File: src/rtl/spi_pkg.sv
// Shared definitions for the mode-0 SPI controller: FSM state encoding,
// clock polarity/phase constants and default sizing.
package spi_pkg;

    typedef enum logic [1:0] {
        ST_IDLE  = 2'd0,
        ST_SHIFT = 2'd1,
        ST_HOLD  = 2'd2,
        ST_GAP   = 2'd3
    } spi_state_t;

    // Mode 0: SCK idles low, data launched on the trailing (falling) edge.
    localparam logic CPOL = 1'b0;
    localparam logic CPHA = 1'b0;

    localparam int unsigned DEFAULT_BYTE_W  = 8;
    localparam int unsigned DEFAULT_CLK_DIV = 2;

endpackage

File: src/rtl/spi_sck_gen.sv
// SCK generator: half-period counter plus registered SCK.
// Ports:
//   m_clk, rst_n      clock, async active-low reset
//   i_enable          run the divider; when low SCK is parked at CPOL
//   i_restart         restart a fresh low phase (counter and SCK cleared)
//   o_sck             registered SCK
//   o_rise_tick_c     high in the cycle whose closing edge raises o_sck
//   o_fall_tick_c     high in the cycle whose closing edge lowers o_sck
module spi_sck_gen
    import spi_pkg::*;
#(
    parameter int unsigned CLK_DIV = DEFAULT_CLK_DIV
) (
    input  logic m_clk,
    input  logic rst_n,
    input  logic i_enable,
    input  logic i_restart,
    output logic o_sck,
    output logic o_rise_tick_c,
    output logic o_fall_tick_c
);

    localparam int unsigned DIV_W = $clog2(CLK_DIV + 1);

    logic [DIV_W-1:0] r_cnt;
    logic             r_sck;
    logic             w_toggle;

    // Strobes fire on the same edge that moves r_sck, so the FSM can act in step.
    assign w_toggle      = i_enable && !i_restart && (r_cnt == DIV_W'(CLK_DIV - 1));
    assign o_rise_tick_c = w_toggle && (r_sck == CPOL);
    assign o_fall_tick_c = w_toggle && (r_sck != CPOL);
    assign o_sck         = r_sck;

    always_ff @(posedge m_clk or negedge rst_n) begin
        if (!rst_n) begin
            r_cnt <= '0;
            r_sck <= CPOL;
        end else if (i_restart || !i_enable) begin
            r_cnt <= '0;
            r_sck <= CPOL;
        end else if (w_toggle) begin
            r_cnt <= '0;
            r_sck <= ~r_sck;
        end else begin
            r_cnt <= r_cnt + DIV_W'(1);
        end
    end

endmodule

File: src/rtl/spi_controller_mode0.sv
// SPI mode-0 controller, MSB first, single chip select, byte handshake.
// Ports:
//   m_clk, rst_n        clock, async active-low reset
//   start, d_to_send    transfer request and byte to send
//   busy                high from acceptance until the bus is idle again
//   DRDY, d_recieved    one-cycle done pulse and last received byte
//   sck_pad, csn_pad, mosi_pad, miso_pad   SPI pads
module spi_controller_mode0
    import spi_pkg::*;
#(
    parameter int unsigned BYTE_W  = DEFAULT_BYTE_W,
    parameter int unsigned CLK_DIV = DEFAULT_CLK_DIV
) (
    input  logic              m_clk,
    input  logic              rst_n,
    input  logic              start,
    input  logic [BYTE_W-1:0] d_to_send,
    output logic              busy,
    output logic              DRDY,
    output logic [BYTE_W-1:0] d_recieved,
    output logic              sck_pad,
    output logic              csn_pad,
    output logic              mosi_pad,
    input  logic              miso_pad
);

    localparam int unsigned BCNT_W = $clog2(BYTE_W + 1);
    localparam int unsigned WCNT_W = $clog2(2 * CLK_DIV + 1);

    spi_state_t          r_state;
    logic                r_load;
    logic [BYTE_W-1:0]   r_tx_sr;
    logic [BYTE_W-2:0]   r_rx_sr;
    logic [BCNT_W-1:0]   r_bit_cnt;
    logic [WCNT_W-1:0]   r_wcnt;
    logic                r_busy;
    logic                r_drdy;
    logic [BYTE_W-1:0]   r_d_rx;
    logic                r_csn;
    logic                r_mosi;

    logic                w_rise_tick_c;
    logic                w_fall_tick_c;
    logic                w_shift_tick_c;
    logic                w_count_tick_c;
    logic                w_sck_en;
    logic                w_sck_restart;
    logic [BYTE_W-1:0]   w_rx_next;

    // Mode 0 counts bits on the leading edge and shifts on the trailing edge.
    assign w_count_tick_c = (CPHA == 1'b0) ? w_rise_tick_c : w_fall_tick_c;
    assign w_shift_tick_c = (CPHA == 1'b0) ? w_fall_tick_c : w_rise_tick_c;

    // SCK runs only while bits are moving; the DRDY cycle parks it low.
    assign w_sck_en      = (r_state == ST_SHIFT) && !r_drdy;
    assign w_sck_restart = ((r_state == ST_IDLE) && r_load) ||
                           ((r_state == ST_SHIFT) && r_drdy && start);
    assign w_rx_next     = {r_rx_sr, miso_pad};

    spi_sck_gen #(
        .CLK_DIV(CLK_DIV)
    ) u_sck_gen (
        .m_clk         (m_clk),
        .rst_n         (rst_n),
        .i_enable      (w_sck_en),
        .i_restart     (w_sck_restart),
        .o_sck         (sck_pad),
        .o_rise_tick_c (w_rise_tick_c),
        .o_fall_tick_c (w_fall_tick_c)
    );

    // Transfer sequencing; r_wcnt counts cycles since the final falling edge.
    always_ff @(posedge m_clk or negedge rst_n) begin
        if (!rst_n) begin
            r_state   <= ST_IDLE;
            r_load    <= 1'b0;
            r_tx_sr   <= '0;
            r_rx_sr   <= '0;
            r_bit_cnt <= '0;
            r_wcnt    <= '0;
            r_busy    <= 1'b0;
            r_drdy    <= 1'b0;
            r_d_rx    <= '0;
            r_csn     <= 1'b1;
            r_mosi    <= 1'b0;
        end else begin
            r_drdy <= 1'b0;
            case (r_state)
                ST_IDLE: begin
                    if (r_load) begin
                        r_load    <= 1'b0;
                        r_state   <= ST_SHIFT;
                        r_csn     <= 1'b0;
                        r_busy    <= 1'b1;
                        r_mosi    <= r_tx_sr[BYTE_W-1];
                        r_bit_cnt <= '0;
                    end else if (start) begin
                        r_tx_sr <= d_to_send;
                        r_load  <= 1'b1;
                    end
                end
                ST_SHIFT: begin
                    if (r_drdy) begin
                        if (start) begin
                            // Back-to-back byte: chip select stays asserted.
                            r_tx_sr   <= d_to_send;
                            r_mosi    <= d_to_send[BYTE_W-1];
                            r_bit_cnt <= '0;
                        end else begin
                            if (r_wcnt == WCNT_W'(CLK_DIV)) begin
                                r_csn   <= 1'b1;
                                r_mosi  <= 1'b0;
                                r_state <= ST_GAP;
                            end else begin
                                r_state <= ST_HOLD;
                            end
                            r_wcnt <= r_wcnt + WCNT_W'(1);
                        end
                    end else begin
                        if (w_count_tick_c) begin
                            r_bit_cnt <= r_bit_cnt + BCNT_W'(1);
                        end
                        if (w_shift_tick_c) begin
                            r_rx_sr <= w_rx_next[BYTE_W-2:0];
                            r_tx_sr <= r_tx_sr << 1;
                            r_mosi  <= r_tx_sr[BYTE_W-2];
                            if (r_bit_cnt == BCNT_W'(BYTE_W)) begin
                                r_d_rx <= w_rx_next;
                                r_drdy <= 1'b1;
                                r_wcnt <= WCNT_W'(1);
                            end
                        end
                    end
                end
                ST_HOLD: begin
                    if (r_wcnt == WCNT_W'(CLK_DIV)) begin
                        r_csn   <= 1'b1;
                        r_mosi  <= 1'b0;
                        r_state <= ST_GAP;
                    end
                    r_wcnt <= r_wcnt + WCNT_W'(1);
                end
                ST_GAP: begin
                    if (r_wcnt == WCNT_W'(2 * CLK_DIV)) begin
                        r_busy  <= 1'b0;
                        r_state <= ST_IDLE;
                        r_wcnt  <= '0;
                    end else begin
                        r_wcnt <= r_wcnt + WCNT_W'(1);
                    end
                end
                default: begin
                    r_state <= ST_IDLE;
                end
            endcase
        end
    end

    assign busy       = r_busy;
    assign DRDY       = r_drdy;
    assign d_recieved = r_d_rx;
    assign csn_pad    = r_csn;
    assign mosi_pad   = r_mosi;

endmodule
File: config.mk
export PLATFORM = ihp-sg13g2
export DESIGN_NAME = spi_controller_mode0
export DESIGN_NICKNAME = d
export VERILOG_FILES = /design/src/rtl/spi_pkg.sv /design/src/rtl/spi_sck_gen.sv /design/src/rtl/spi_controller_mode0.sv
export SDC_FILE = /design/constraint.sdc
export NUM_CORES = 1
export LEC_CHECK = 0
export BUFFER_PORTS_ARGS = -buffer_cell sg13g2_buf_4
export CAP_MARGIN = 20
export CORE_MARGIN = 30
export CORE_UTILIZATION = 55
export CTS_CLUSTER_SIZE = 6
export DETAILED_ROUTE_END_ITERATION = 8
export PLACE_DENSITY = 0.78
export SLEW_MARGIN = 0
export SYNTH_ARGS = -nofsm -noshare
export SYNTH_HDL_FRONTEND = slang
export SYNTH_SLANG_ARGS = --single-unit
File: constraint.sdc
create_clock -name m_clk -period 4 [get_ports m_clk]
set_input_delay 0.2 -clock m_clk [delete_from_list [all_inputs] [get_ports m_clk]]
set_output_delay 0.2 -clock m_clk [all_outputs]
set_load 0.1 [all_outputs]
== After elaboration in Yosys (flattened, before gate mapping) ==
Index checks and enable logic that the tools add are counted.

* Register bits after elaboration: 40
* Input port bits: 12
* Output and inout bits: 13
* Word-level logic and storage cells: 111

* Add/sub/neg operators: 3
* Equal/unequal tests: 18
* Multiplexer cells: 47
* Bitwise logic cells: 2
* Reduce and logical (&&, ||, !) cells: 28

{| class="wikitable"
|+ Operators with widths
! operator !! number
|-
| 8-bit two-way mux || 4
|-
| 1-bit two-way mux || 20
|-
| 4-bit two-way mux || 4
|-
| 8-bit case mux with 2 select lines || 1
|-
| 4-bit AND reduction || 4
|-
| 3-bit two-way mux || 5
|-
| 2-bit two-way mux || 7
|-
| 2-bit inequality test (second input constant) || 6
|-
| 3-bit AND reduction || 4
|-
| 3-bit by 2-bit inequality test with 1-bit output (second input constant) || 3
|-
| 3-bit case mux with 3 select lines || 1
|-
| 1-bit logical AND || 8
|-
| 2-bit case mux with 4 select lines || 1
|-
| 4-bit case mux with 2 select lines || 1
|-
| 3-bit inequality test (second input constant) || 2
|-
| 1-bit case mux with 3 select lines || 2
|-
| 2-bit nonzero test || 3
|-
| 3-bit nonzero test || 2
|-
| 5-bit AND reduction || 1
|-
| 4-bit by 1-bit adder with 4-bit output (second input constant) || 1
|-
| 2-bit by 1-bit == test with 1-bit output (second input constant) || 2
|-
| 2-bit == test (second input constant) || 2
|-
| 4-bit == test (second input constant) || 1
|-
| 3-bit by 1-bit adder with 3-bit output (second input constant) || 1
|-
| 8 further kinds || 12
|}

== Logic depth before layout (Yosys ltp) ==
Gate-level depths: netlist (run 1).

* Depth after elaboration: 11
* Mapped depth: 8
* Mapped depth without buffers: 5

== Modules after synthesis ==
Synthesis (run 1) repeated with hierarchy kept, for this count alone.

* Cell total of the unflattened synthesis: 200
* Area, all modules: 3701.3 µm²

{| class="wikitable"
|+ By module, submodules not included
! module !! times used !! cells an instance !! area each (µm²)
|-
| spi_controller_mode0 || 1 || 188 || 3460.0
|-
| spi_sck_gen || 1 || 12 || 241.3
|}

== Worst setup path after synthesis (run 1) ==
Ideal clock, no wire load.

* Path type: reg2reg
* Start point: reg u_sck_gen.r_sck (netlist: u_sck_gen.o_sck)
* End point: reg r_tx_sr[7]
* Library setup time: 0.122 ns
* Arrival: 1.552 ns
* Required time: 3.878 ns
* Slack: 2.326 ns
* Stages on the path, launching flop included: 6
* Clock period less this slack: 1.674 ns
* Cells stage by stage: dfrbpq_1 -> nand3b_1 -> nor3_2 -> a21oi_2 -> nor3_2 -> mux2_1

* Longest elaborated chain between the ends: 3

{| class="wikitable"
|+ Ends and longest elaborated chain
! element !! RTL line !! text
|-
| start: declaration || spi_sck_gen.sv:26 || <nowiki>logic r_sck;</nowiki>
|-
| start signal: assignment || spi_sck_gen.sv:44 || <nowiki>r_sck <= ~r_sck;</nowiki>
|-
| 1-bit logical AND || spi_sck_gen.sv:32 || <nowiki>assign o_fall_tick_c = w_toggle && (r_sck != CPOL);</nowiki>
|-
| 3-bit by 2-bit inequality test with 1-bit output (no line) || -- ||
|-
| 3-bit AND reduction (no line) || -- ||
|-
| end signal: assignment || spi_controller_mode0.sv:98 || <nowiki>r_tx_sr <= d_to_send;</nowiki>
|-
| end signal: assignment || spi_controller_mode0.sv:106 || <nowiki>r_tx_sr <= d_to_send;</nowiki>
|-
| end signal: assignment || spi_controller_mode0.sv:125 || <nowiki>r_tx_sr <= r_tx_sr << 1;</nowiki>
|-
| end: declaration || spi_controller_mode0.sv:32 || <nowiki>logic [BYTE_W-1:0] r_tx_sr;</nowiki>
|}

Every way passes these cells.
A chain may end at the register's enable or synchronous reset.

== Worst setup path after layout (run 1) ==
* Start point: reg r_drdy (netlist: DRDY)
* End point: reg r_d_rx[1] (netlist: d_recieved[1])

* Longest elaborated chain between the ends: 8
* Elaborated cells on any way between the ends: 11
* Classes of those cells: 1 x bitwise; 10 x reduce/logical

{| class="wikitable"
|+ Ends and longest elaborated chain
! element !! RTL line !! text
|-
| start: declaration || spi_controller_mode0.sv:37 || <nowiki>logic r_drdy;</nowiki>
|-
| start signal: assignment || spi_controller_mode0.sv:82 || <nowiki>r_drdy <= 1'b0;</nowiki>
|-
| start signal: assignment || spi_controller_mode0.sv:87 || <nowiki>r_drdy <= 1'b0;</nowiki>
|-
| start signal: assignment || spi_controller_mode0.sv:129 || <nowiki>r_drdy <= 1'b1;</nowiki>
|-
| 1-bit logical AND (2 in series) || spi_controller_mode0.sv:57 || <nowiki>((r_state == ST_SHIFT) && r_drdy && start);</nowiki>
|-
| 1-bit logical OR || spi_controller_mode0.sv:56 || <nowiki>assign w_sck_restart = ((r_state == ST_IDLE) && r_load) ||</nowiki>
|-
| 1-bit zero test || spi_sck_gen.sv:30 || <nowiki>assign w_toggle = i_enable && !i_restart && (r_cnt == DIV_W'(CLK_DIV - 1));</nowiki>
|-
| 1-bit logical AND (2 in series) || spi_sck_gen.sv:30 ||
|-
| 1-bit logical AND || spi_sck_gen.sv:32 ||
|-
| 4-bit AND reduction (no line) * || -- ||
|-
| end signal: assignment || spi_controller_mode0.sv:128 || <nowiki>r_d_rx <= w_rx_next;</nowiki>
|-
| end: declaration || spi_controller_mode0.sv:38 || <nowiki>logic [BYTE_W-1:0] r_d_rx;</nowiki>
|}

Mark *: on every way between the ends. The rest lies on a longest branch, timed or not.

==> impl_metrics.py, run 1 <==
metrics = {
    "sta": {
        "setup_repair_after_global_routing_missed_its_margin": "false",
        "min_period_ns": 1.48,
        "min_period_over_period_pct": 36.9,
        "max_frequency_mhz": 678,
        "fanout_violations": 0,
        "finalClockSkew_ns": 0.00446,
        "finalWorstSetupSlack_ns": 2.52,
        "timing_worst_slew_pin_value_ns": 0.355,
        "timing.setup.tns_ns": 0,
        "finalHoldViolations": 0,
        "slew_headroom_pct": 85.8,
        "final_count_of_negative_setup_slack_endpoints": 0,
        "maxSlewViolCount": 0,
    },
    "setup_path": {
        "worstPathBufferInverterCount": 3,
        "cell_with_the_largest_stage_delay_on_the_worst_path": "sg13g2_buf_1",
        "cp-end-kind": "flop",
        "worst_path_most_repeated_cell": "sg13g2_buf_1",
        "critical_path.startpoint_type": "flop",
        "cp_data_required_time_ns": 4.10,
        "path_delay_family": "buffers and inverters",
        "crit_fanout": 8,
        "r2r.worst_path.cells": 7,
        "setup.worst_path.class": "flop to flop",
        "timing.critical_path.arrival_ns": 1.58,
        "timing.critical_path.cells": "buf_1 > or2_1 > nor3_2 > buf_1 > nand2_1 > buf_1 > mux2_1",
        "cp.depth": 7,
        "critical_path.max_stage_delay_ns": 0.23,
    },
    "logic_synthesis": {
        "synth_top_area_share_pct": 55.0,
        "synth_top_area_cell": "sg13g2_dfrbpq_1",
        "synth_fp_nets": 203,
        "synthCells": 191,
        "ys_dominant_reg_cell": "sg13g2_dfrbpq_1",
        "synth_seq_cells": 40,
        "synth_cell_types": 25,
        "syn-mean-instance-area_um2": 18.6,
        "post_synth_instance_area_um2": 3560,
        "synth-seq-area-share_pct": 55.0,
        "synth_warnings": 1,
        "synth.area.top_cells": "sg13g2_dfrbpq_1 (55%), sg13g2_mux2_1 (8.2%), sg13g2_o21ai_1 (5.9%)",
    },
    "placement": {
        "io_buffer_count": 24,
        "routabilityCongestion": 0.515,
        "place_inst": 223,
        "place.detailed.hpwl_um": 4590,
        "dp_worst_setup_slack_ns": 2.54,
        "placement.cell_area_um2": 3940,
    },
    "cells_and_area": {
        "drive_above_1_share_pct": 18.5,
        "postLayoutCellArea_um2": 4070,
        "finalNonFillerCells": 232,
        "antenna-diode-count": 0,
        "num-nets-final": 246,
        "most_common_library_cell_in_the_layout_ignoring_fill_and_taps": "sg13g2_dfrbpq_1",
        "most-common-layout-cells": "sg13g2_dfrbpq_1 (40), sg13g2_buf_4 (33), sg13g2_o21ai_1 (23), sg13g2_mux2_1 (16), sg13g2_buf_1 (16)",
        "layout-area-overhead-vs-synth_pct": 14.2,
    },
    "clock_tree": {
        "postCtsSetupRepairBufs": 0,
        "clock_tree.buffer_depth": 2,
        "number_of_levels_the_h_tree_was_split_into": 3,
        "cts_num_sinks": 40,
        "cts_hold_buffers": 0,
        "clockRootBuffer": "sg13g2_buf_4",
        "cts-buffers-inserted": 9,
        "path_clk_slew_ns": 0.04,
        "tritoncts_clock_tree": "built",
        "cts.repair.resized": 0,
        "clock_insertion_delay_at_the_later_pin_of_the_skew_report_ns": 0.22,
    },
    "route": {
        "antenna_violating_nets_post_route": 0,
        "route.detailed.wl_per_inst_um": 25.2,
        "routed-via-count": 1469,
        "finalWirelength_um": 5840,
        "firstDrtPassIters": 4,
        "route.detailed.drc": 0,
        "detail_route.vias_per_cell": 6.33,
        "drt-initial-drc-count": 85,
    },
    "global_route": {
        "gr-usage-all-layers_pct": 4.27,
        "number_of_global_route_vias_before_repair": 1560,
        "congestion_overflow_gr": 0,
        "largest_net_degree_at_the_start_of_global_routing": 9,
        "grt_first_pass_wirelength_um": 9400,
        "antenna_found_initial": 0,
    },
    "run_status": {
        "outcome": "complete, no violations",
    },
    "power": {
        "power.leakage_nw": 169,
        "max-vdd-ir-drop_mv": 2.65,
        "report.power.total_mw": 1.37,
        "power_density_nw_per_um2": 336,
    },
    "worst_hold_path": {
        "timing.hold.worst_path_depth": 3,
        "hold_class": "input port to flop",
    },
    "die": {
        "cell_row_count": 21,
        "dieArea_um2": 19700,
        "boundaryPins": 25,
        "core_area_um2": 6360,
        "die_h_um": 140,
        "fp.dieW_um": 140,
        "start_util_pct": 56.0,
        "floorplan.tapcells": 0,
    },
    "flow_run": {
        "total_of_max_cap_violations": 0,
    },
}
-- power breakdown --
part	total (mW)	internal, mW	switching [mW]
sequential	0.770	0.710	0.0601
clock	0.166	0.0823	0.0832
combinational	0.432	0.175	0.257
-- cells in the mapped netlist, types with 4 or more instances --
master / count
sg13g2_a21oi_1: 6
sg13g2_a221oi_1: 4
sg13g2_and2_1: 4
sg13g2_buf_1: 6
sg13g2_dfrbpq_1: 40
sg13g2_inv_1: 12
sg13g2_mux2_1: 16
sg13g2_mux2_2: 7
sg13g2_nand2_1: 12
sg13g2_nand2b_1: 6
sg13g2_nand3_1: 12
sg13g2_nor2_1: 13
sg13g2_nor2b_1: 6
sg13g2_nor3_1: 5
sg13g2_o21ai_1: 23
sg13g2_or2_1: 4
-- metal layers --
layer | wire [um] | up-vias | GRT usage, %
Metal1 | - | 778 | -
Metal2 | 3140 | 666 | 10.6
Metal3 | 2580 | 25 | 6.89
Metal4 | 122 | 0 | 0
Metal5 | 0 | - | 0
-- final cells by class --
cell class | count | area [um2]
clock buffer | 9 | 131
fill | 310 | 2300
inverter | 12 | 65.3
multi-input combinational | 131 | 1450
sequential | 40 | 1960
timing repair buffer | 40 | 464
-- registers in the layout, summed over array words and instances, names as in the netlist, 2 cells and up --
name / count
r_wcnt: 3
r_tx_sr: 8
d_recieved: 8
r_state: 2
r_rx_sr: 7
r_bit_cnt: 4
u_sck_gen.r_cnt: 2
-- worst register-to-register path, stage by stage (launching register included) --
cell and delay [ns]:
sg13g2_dfrbpq_1 0.20, sg13g2_buf_1 0.15, sg13g2_or2_1 0.17, sg13g2_nor3_2 0.12, sg13g2_buf_1 0.23, sg13g2_nand2_1 0.12, sg13g2_buf_1 0.20, sg13g2_mux2_1 0.18
-- cells by family (layout without fill, tap and decap cells) --
| kind of cell | count (synthesis) | in the layout | synth area share, % |
|---|---|---|---|
| compound gates | 37 | 37 | 10.4 |
| xor+xnor | 2 | 2 | 0.815 |
| buf+inv | 20 | 61 | 4.38 |
| flops | 40 | 40 | 55.0 |
| mux | 23 | 23 | 12.1 |
| simple gates | 69 | 69 | 17.3 |
-- through the flow --
stage	hold WS (ns)	util, %
after global placement	0.263	61.8
after global routing	0.143	63.9
final	0.153	63.9
after floorplan	0.252	-
after CTS	0.147	63.9
after detailed placement	0.267	61.8
-- worst paths after layout --
kind,start,endpoint,slack [ns]
worst max-delay path,DRDY,d_recieved[1],2.52
worst max register to register,DRDY,d_recieved[1],2.52
worst min register to register,u_sck_gen.r_cnt[0],u_sck_gen.r_cnt[0],0.28
max in group asynchronous,rst_n,r_bit_cnt[0],3.22
min in group asynchronous,rst_n,r_tx_sr[2],0.18
worst min-delay path,d_to_send[0],r_tx_sr[0],0.15
Power figures use the tool's default switching activity.
==> run 2, diff against run 1 <==
CORE_UTILIZATION = 52   (was 55)
clock period = 1.2 ns   (was 4 ns; I/O delays follow)
==> impl_metrics.py, run 2 (same netlist as run 1, synthesis figures left out) <==
metrics = {
    "die": {
        "cell_row_count": 21,
        "start_util_pct": 54.7,
        "fp.dieW_um": 143,
        "dieArea_um2": 20400,
        "boundaryPins": 25,
        "core_area_um2": 6520,
        "floorplan.tapcells": 0,
        "die_h_um": 143,
    },
    "clock_tree": {
        "path_clk_slew_ns": 0.04,
        "cts_num_sinks": 40,
        "cts-buffers-inserted": 9,
        "tritoncts_clock_tree": "built",
        "clockRootBuffer": "sg13g2_buf_4",
        "number_of_levels_the_h_tree_was_split_into": 3,
        "postCtsSetupRepairBufs": 0,
        "clock_insertion_delay_at_the_later_pin_of_the_skew_report_ns": 0.23,
        "clock_tree.buffer_depth": 2,
    },
    "worst_hold_path": {
        "hold_class": "input port to flop",
    },
    "setup_path": {
        "timing.critical_path.arrival_ns": 1.25,
        "critical_path.startpoint_type": "flop",
        "worst-r2r-setup-slack_ns": 0.07,
        "crit_fanout": 8,
        "setup.worst_path.class": "flop to flop",
        "endpoint": "r_tx_sr[4]",
        "crit-reg2reg-capture": "r_tx_sr[4]",
        "critPathLaunch": "r_state[1]",
        "cp-end-kind": "flop",
        "r2r.worst_path.cells": 6,
        "worstReg2RegStart": "r_state[1]",
        "cp_data_required_time_ns": 1.32,
    },
    "sta": {
        "finalWorstSetupSlack_ns": 0.0675,
        "fanout_violations": 0,
        "maxSlewViolCount": 0,
        "min_period_ns": 1.13,
        "finalClockSkew_ns": 0.00307,
        "timing.setup.tns_ns": 0,
        "setup_repair_after_global_routing_missed_its_margin": "false",
        "slew_headroom_pct": 90.1,
        "min_period_over_period_pct": 94.4,
        "timing_worst_slew_pin_value_ns": 0.249,
        "final_count_of_negative_setup_slack_endpoints": 0,
        "max_frequency_mhz": 883,
        "finalHoldViolations": 0,
    },
    "route": {
        "wirelength_metal2_um": 3730,
        "detail_route.vias_per_cell": 6.07,
        "route.detailed.wl_per_inst_um": 25.6,
        "route.detailed.drc": 0,
        "finalWirelength_um": 6290,
        "antenna_violating_nets_post_route": 0,
        "drt-initial-drc-count": 112,
        "firstDrtPassIters": 4,
        "routed-via-count": 1493,
        "detailroute.wirelength.metal3_um": 2460,
        "metal4_length_um": 98,
    },
    "placement": {
        "place.detailed.hpwl_um": 4770,
        "routabilityCongestion": 0.483,
        "place_inst": 229,
        "dp_worst_setup_slack_ns": 0.0795,
        "io_buffer_count": 24,
    },
    "global_route": {
        "antenna_found_initial": 0,
        "number_of_global_route_vias_before_repair": 1600,
        "gr-usage-all-layers_pct": 4.54,
        "congestion_overflow_gr": 0,
        "grt_first_pass_wirelength_um": 10200,
        "largest_net_degree_at_the_start_of_global_routing": 9,
    },
    "cells_and_area": {
        "finalNonFillerCells": 246,
        "drive_above_1_share_pct": 21.5,
        "num-nets-final": 254,
        "finalCoreUtilization_pct": 65.2,
        "most-common-layout-cells": "sg13g2_dfrbpq_1 (38), sg13g2_buf_4 (35), sg13g2_o21ai_1 (23), sg13g2_buf_1 (22), sg13g2_mux2_1 (16)",
        "layout-area-overhead-vs-synth_pct": 19.3,
        "most_common_library_cell_in_the_layout_ignoring_fill_and_taps": "sg13g2_dfrbpq_1",
        "antenna-diode-count": 0,
    },
    "flow_run": {
        "total_of_max_cap_violations": 0,
    },
    "power": {
        "max-vdd-ir-drop_mv": 7.91,
        "power_density_nw_per_um2": 1120,
        "power.leakage_nw": 170,
    },
    "run_status": {
        "outcome": "complete, no violations",
    },
}
## run 2: cell count changes in the layout (fill, tap and decap cells not counted), moves of 2 or more
cell	previous run	this run
sg13g2_buf_4	33	35
sg13g2_buf_2	0	2
sg13g2_buf_1	16	22
sg13g2_dfrbpq_2	0	2
sg13g2_dlygate4sd3_1	0	2
sg13g2_buf_8	0	2
sg13g2_dfrbpq_1	40	38
## run 2: layout make-up
cell class	count	area, um2
fill	313	2270
sequential	40	1960
multi-input combinational	131	1460
timing repair buffer	48	591
clock buffer	15	174
inverter	12	65.3
## run 2: how the worst min path moves through the flow
stage                 startpoint          to  slack [ns]  cells past startpoint
floorplan                  rst_n        busy        0.16                      0
global placement    d_to_send[0]  r_tx_sr[0]        0.25                      3
detailed placement  d_to_send[0]  r_tx_sr[0]        0.26                      3
CTS                 d_to_send[0]  r_tx_sr[0]       0.005                      3
global route               start      r_load        0.07                      3
finish                     start      r_load        0.06                      3
## run 2: through the flow
stage	instance area, um2	hold slack [ns]	total power [mW]
finish	4250	0.0618	4.76
global route	4250	0.0698	5.01
CTS	4210	0.00516	4.77
detailed placement	4030	0.256	4.13
global placement	4030	0.252	4.07
floorplan	3570	0.157	3.67
## run 2: worst max-delay path, stage by stage, from the launching register on
cell and delay, ns:
sg13g2_dfrbpq_1 0.24, sg13g2_or2_1 0.17, sg13g2_nor3_2 0.16, sg13g2_a21oi_2 0.06, sg13g2_nor3_2 0.07, sg13g2_buf_4 0.14, sg13g2_mux2_1 0.17
## run 2: report_power, final
group,switching (mW),internal [mW]
sequential,0.229,2.37
combinational,0.867,0.663
clock,0.305,0.331
total,1.40,3.36
## run 2: what timing repair did
action | 4_1_cts | 5_1_grt
hold endpoints to repair | 0 | 2
resized for setup | 0 | 2
hold buffers | 0 | 2
setup endpoints to repair | 0 | 5
## run 2: layer usage
layer | vias up | share of wire (%) | track usage, %
Metal2 | 674 | 59 | 12.4
Metal1 | 800 | - | -
Metal5 | - | 0 | 0
Metal4 | 0 | 1.6 | 0
Metal3 | 19 | 39 | 6.45
==> run 3, diff against run 2 <==
CORE_UTILIZATION = 55   (was 52)
clock period = 1.3 ns   (was 1.2 ns; I/O delays follow)
==> impl_metrics.py, run 3 (same netlist as run 1, synthesis figures left out) <==
metrics = {
    "placement": {
        "dp_worst_setup_slack_ns": 0.166,
        "place.detailed.hpwl_um": 4740,
        "placement.cell_area_um2": 3970,
        "io_buffer_count": 24,
        "routabilityCongestion": 0.526,
    },
    "clock_tree": {
        "clock_tree.buffer_depth": 2,
        "clockRootBuffer": "sg13g2_buf_4",
        "postCtsSetupRepairBufs": 0,
        "cts_hold_buffers": 0,
        "cts_num_sinks": 40,
        "cts-buffers-inserted": 9,
        "clock_insertion_delay_at_the_later_pin_of_the_skew_report_ns": 0.22,
        "number_of_levels_the_h_tree_was_split_into": 3,
        "tritoncts_clock_tree": "built",
        "path_clk_slew_ns": 0.04,
        "cts.repair.resized": 0,
    },
    "sta": {
        "final_count_of_negative_setup_slack_endpoints": 0,
        "finalHoldViolations": 0,
        "finalClockSkew_ns": 0.00543,
        "min_period_over_period_pct": 88.3,
        "max_frequency_mhz": 871,
        "fanout_violations": 0,
        "maxSlewViolCount": 0,
        "setup_repair_after_global_routing_missed_its_margin": "false",
        "min_period_ns": 1.15,
        "slew_headroom_pct": 90.1,
        "finalWorstSetupSlack_ns": 0.152,
        "timing_worst_slew_pin_value_ns": 0.247,
    },
    "power": {
        "max-vdd-ir-drop_mv": 10.4,
        "power_density_nw_per_um2": 1040,
        "report.power.total_mw": 4.31,
        "power.leakage_nw": 166,
    },
    "die": {
        "start_util_pct": 56.0,
        "core_area_um2": 6360,
        "fp.dieW_um": 140,
        "floorplan.tapcells": 0,
        "dieArea_um2": 19700,
        "die_h_um": 140,
        "cell_row_count": 21,
        "boundaryPins": 25,
    },
    "route": {
        "finalWirelength_um": 6090,
        "route.detailed.wl_per_inst_um": 25.3,
        "metal4_length_um": 205,
        "detailroute.wirelength.metal3_um": 2880,
        "routed-via-count": 1535,
        "detail_route.vias_per_cell": 6.37,
        "wirelength_metal2_um": 3000,
        "antenna_violating_nets_post_route": 0,
        "firstDrtPassIters": 4,
        "route.detailed.drc": 0,
        "drt-initial-drc-count": 92,
    },
    "global_route": {
        "congestion_overflow_gr": 0,
        "grt_first_pass_wirelength_um": 10100,
        "antenna_found_initial": 0,
        "number_of_global_route_vias_before_repair": 1575,
        "largest_net_degree_at_the_start_of_global_routing": 9,
        "gr-usage-all-layers_pct": 4.54,
    },
    "setup_path": {
        "r2r.worst_path.cells": 6,
        "timing.critical_path.arrival_ns": 1.25,
        "setup.worst_path.class": "flop to flop",
        "crit-reg2reg-capture": "r_tx_sr[3]",
        "worstReg2RegStart": "r_state[1]",
        "crit_fanout": 8,
        "cp_data_required_time_ns": 1.41,
        "critPathLaunch": "r_state[1]",
        "endpoint": "r_tx_sr[3]",
        "worst-r2r-setup-slack_ns": 0.15,
        "cp-end-kind": "flop",
        "critical_path.startpoint_type": "flop",
    },
    "cells_and_area": {
        "most-common-layout-cells": "sg13g2_dfrbpq_1 (38), sg13g2_buf_4 (34), sg13g2_o21ai_1 (23), sg13g2_buf_1 (23), sg13g2_mux2_1 (16)",
        "postLayoutCellArea_um2": 4140,
        "layout-area-overhead-vs-synth_pct": 16.4,
        "drive_above_1_share_pct": 19.5,
        "most_common_library_cell_in_the_layout_ignoring_fill_and_taps": "sg13g2_dfrbpq_1",
        "antenna-diode-count": 0,
        "num-nets-final": 249,
    },
    "flow_run": {
        "total_of_max_cap_violations": 0,
    },
    "run_status": {
        "outcome": "complete, no violations",
    },
    "worst_hold_path": {
        "hold_class": "input port to asynchronous set/reset pin",
    },
}
run 3: cell count changes in the layout (fill, tap and decap cells not counted), sizes merged:
cell / change
buf: -3
dlygate4sd3: -2
run 3: routing by layer:
metal	track usage, %	vias up	part of all wire, %
Metal5	0	-	0
Metal4	0.348	0	3.4
Metal3	7.82	49	47
Metal2	10.3	695	49
Metal1	-	791	-
run 3: worst min-delay path by stage:
stage / startpoint / end
2_1_floorplan: rst_n / busy
3_3_place_gp: d_to_send[0] / r_tx_sr[0]
3_5_place_dp: rst_n / r_tx_sr[0]
4_1_cts: rst_n / r_tx_sr[0]
5_1_grt: rst_n / r_tx_sr[0]
6_report: rst_n / r_tx_sr[0]
run 3: cell type report:
| type | instances | area (um2) |
|---|---|---|
| Fill cell | 304 | 2220 |
| Clock buffer | 15 | 174 |
| Timing Repair Buffer | 43 | 495 |
| Multi-Input combinational cell | 131 | 1450 |
| Sequential cell | 40 | 1960 |
| Inverter | 12 | 65.3 |
run 3: worst max-delay path: stages (launching register included):
cell and delay, ns:
sg13g2_dfrbpq_1 0.25, sg13g2_nor2_1 0.11, sg13g2_nand2_1 0.22, sg13g2_a21oi_2 0.12, sg13g2_nor3_2 0.04, sg13g2_buf_2 0.14
sg13g2_mux2_1 0.15
run 3: per-stage QoR:
step,setup TNS [ns],util (%),std cells,hold WS (ns)
2_1_floorplan,-1.30,-,191,0.162
3_3_place_gp,0,62.4,226,0.248
3_5_place_dp,0,62.4,226,0.268
4_1_cts,0,65.1,241,0.0275
5_1_grt,0,65.1,241,0.0151
6_report,0,65.1,241,0.0388
run 3: power by group:
group / internal [mW] / switching, mW
clock network: 0.305 / 0.272
logic: 0.546 / 0.781
registers: 2.19 / 0.217
total: 3.04 / 1.27
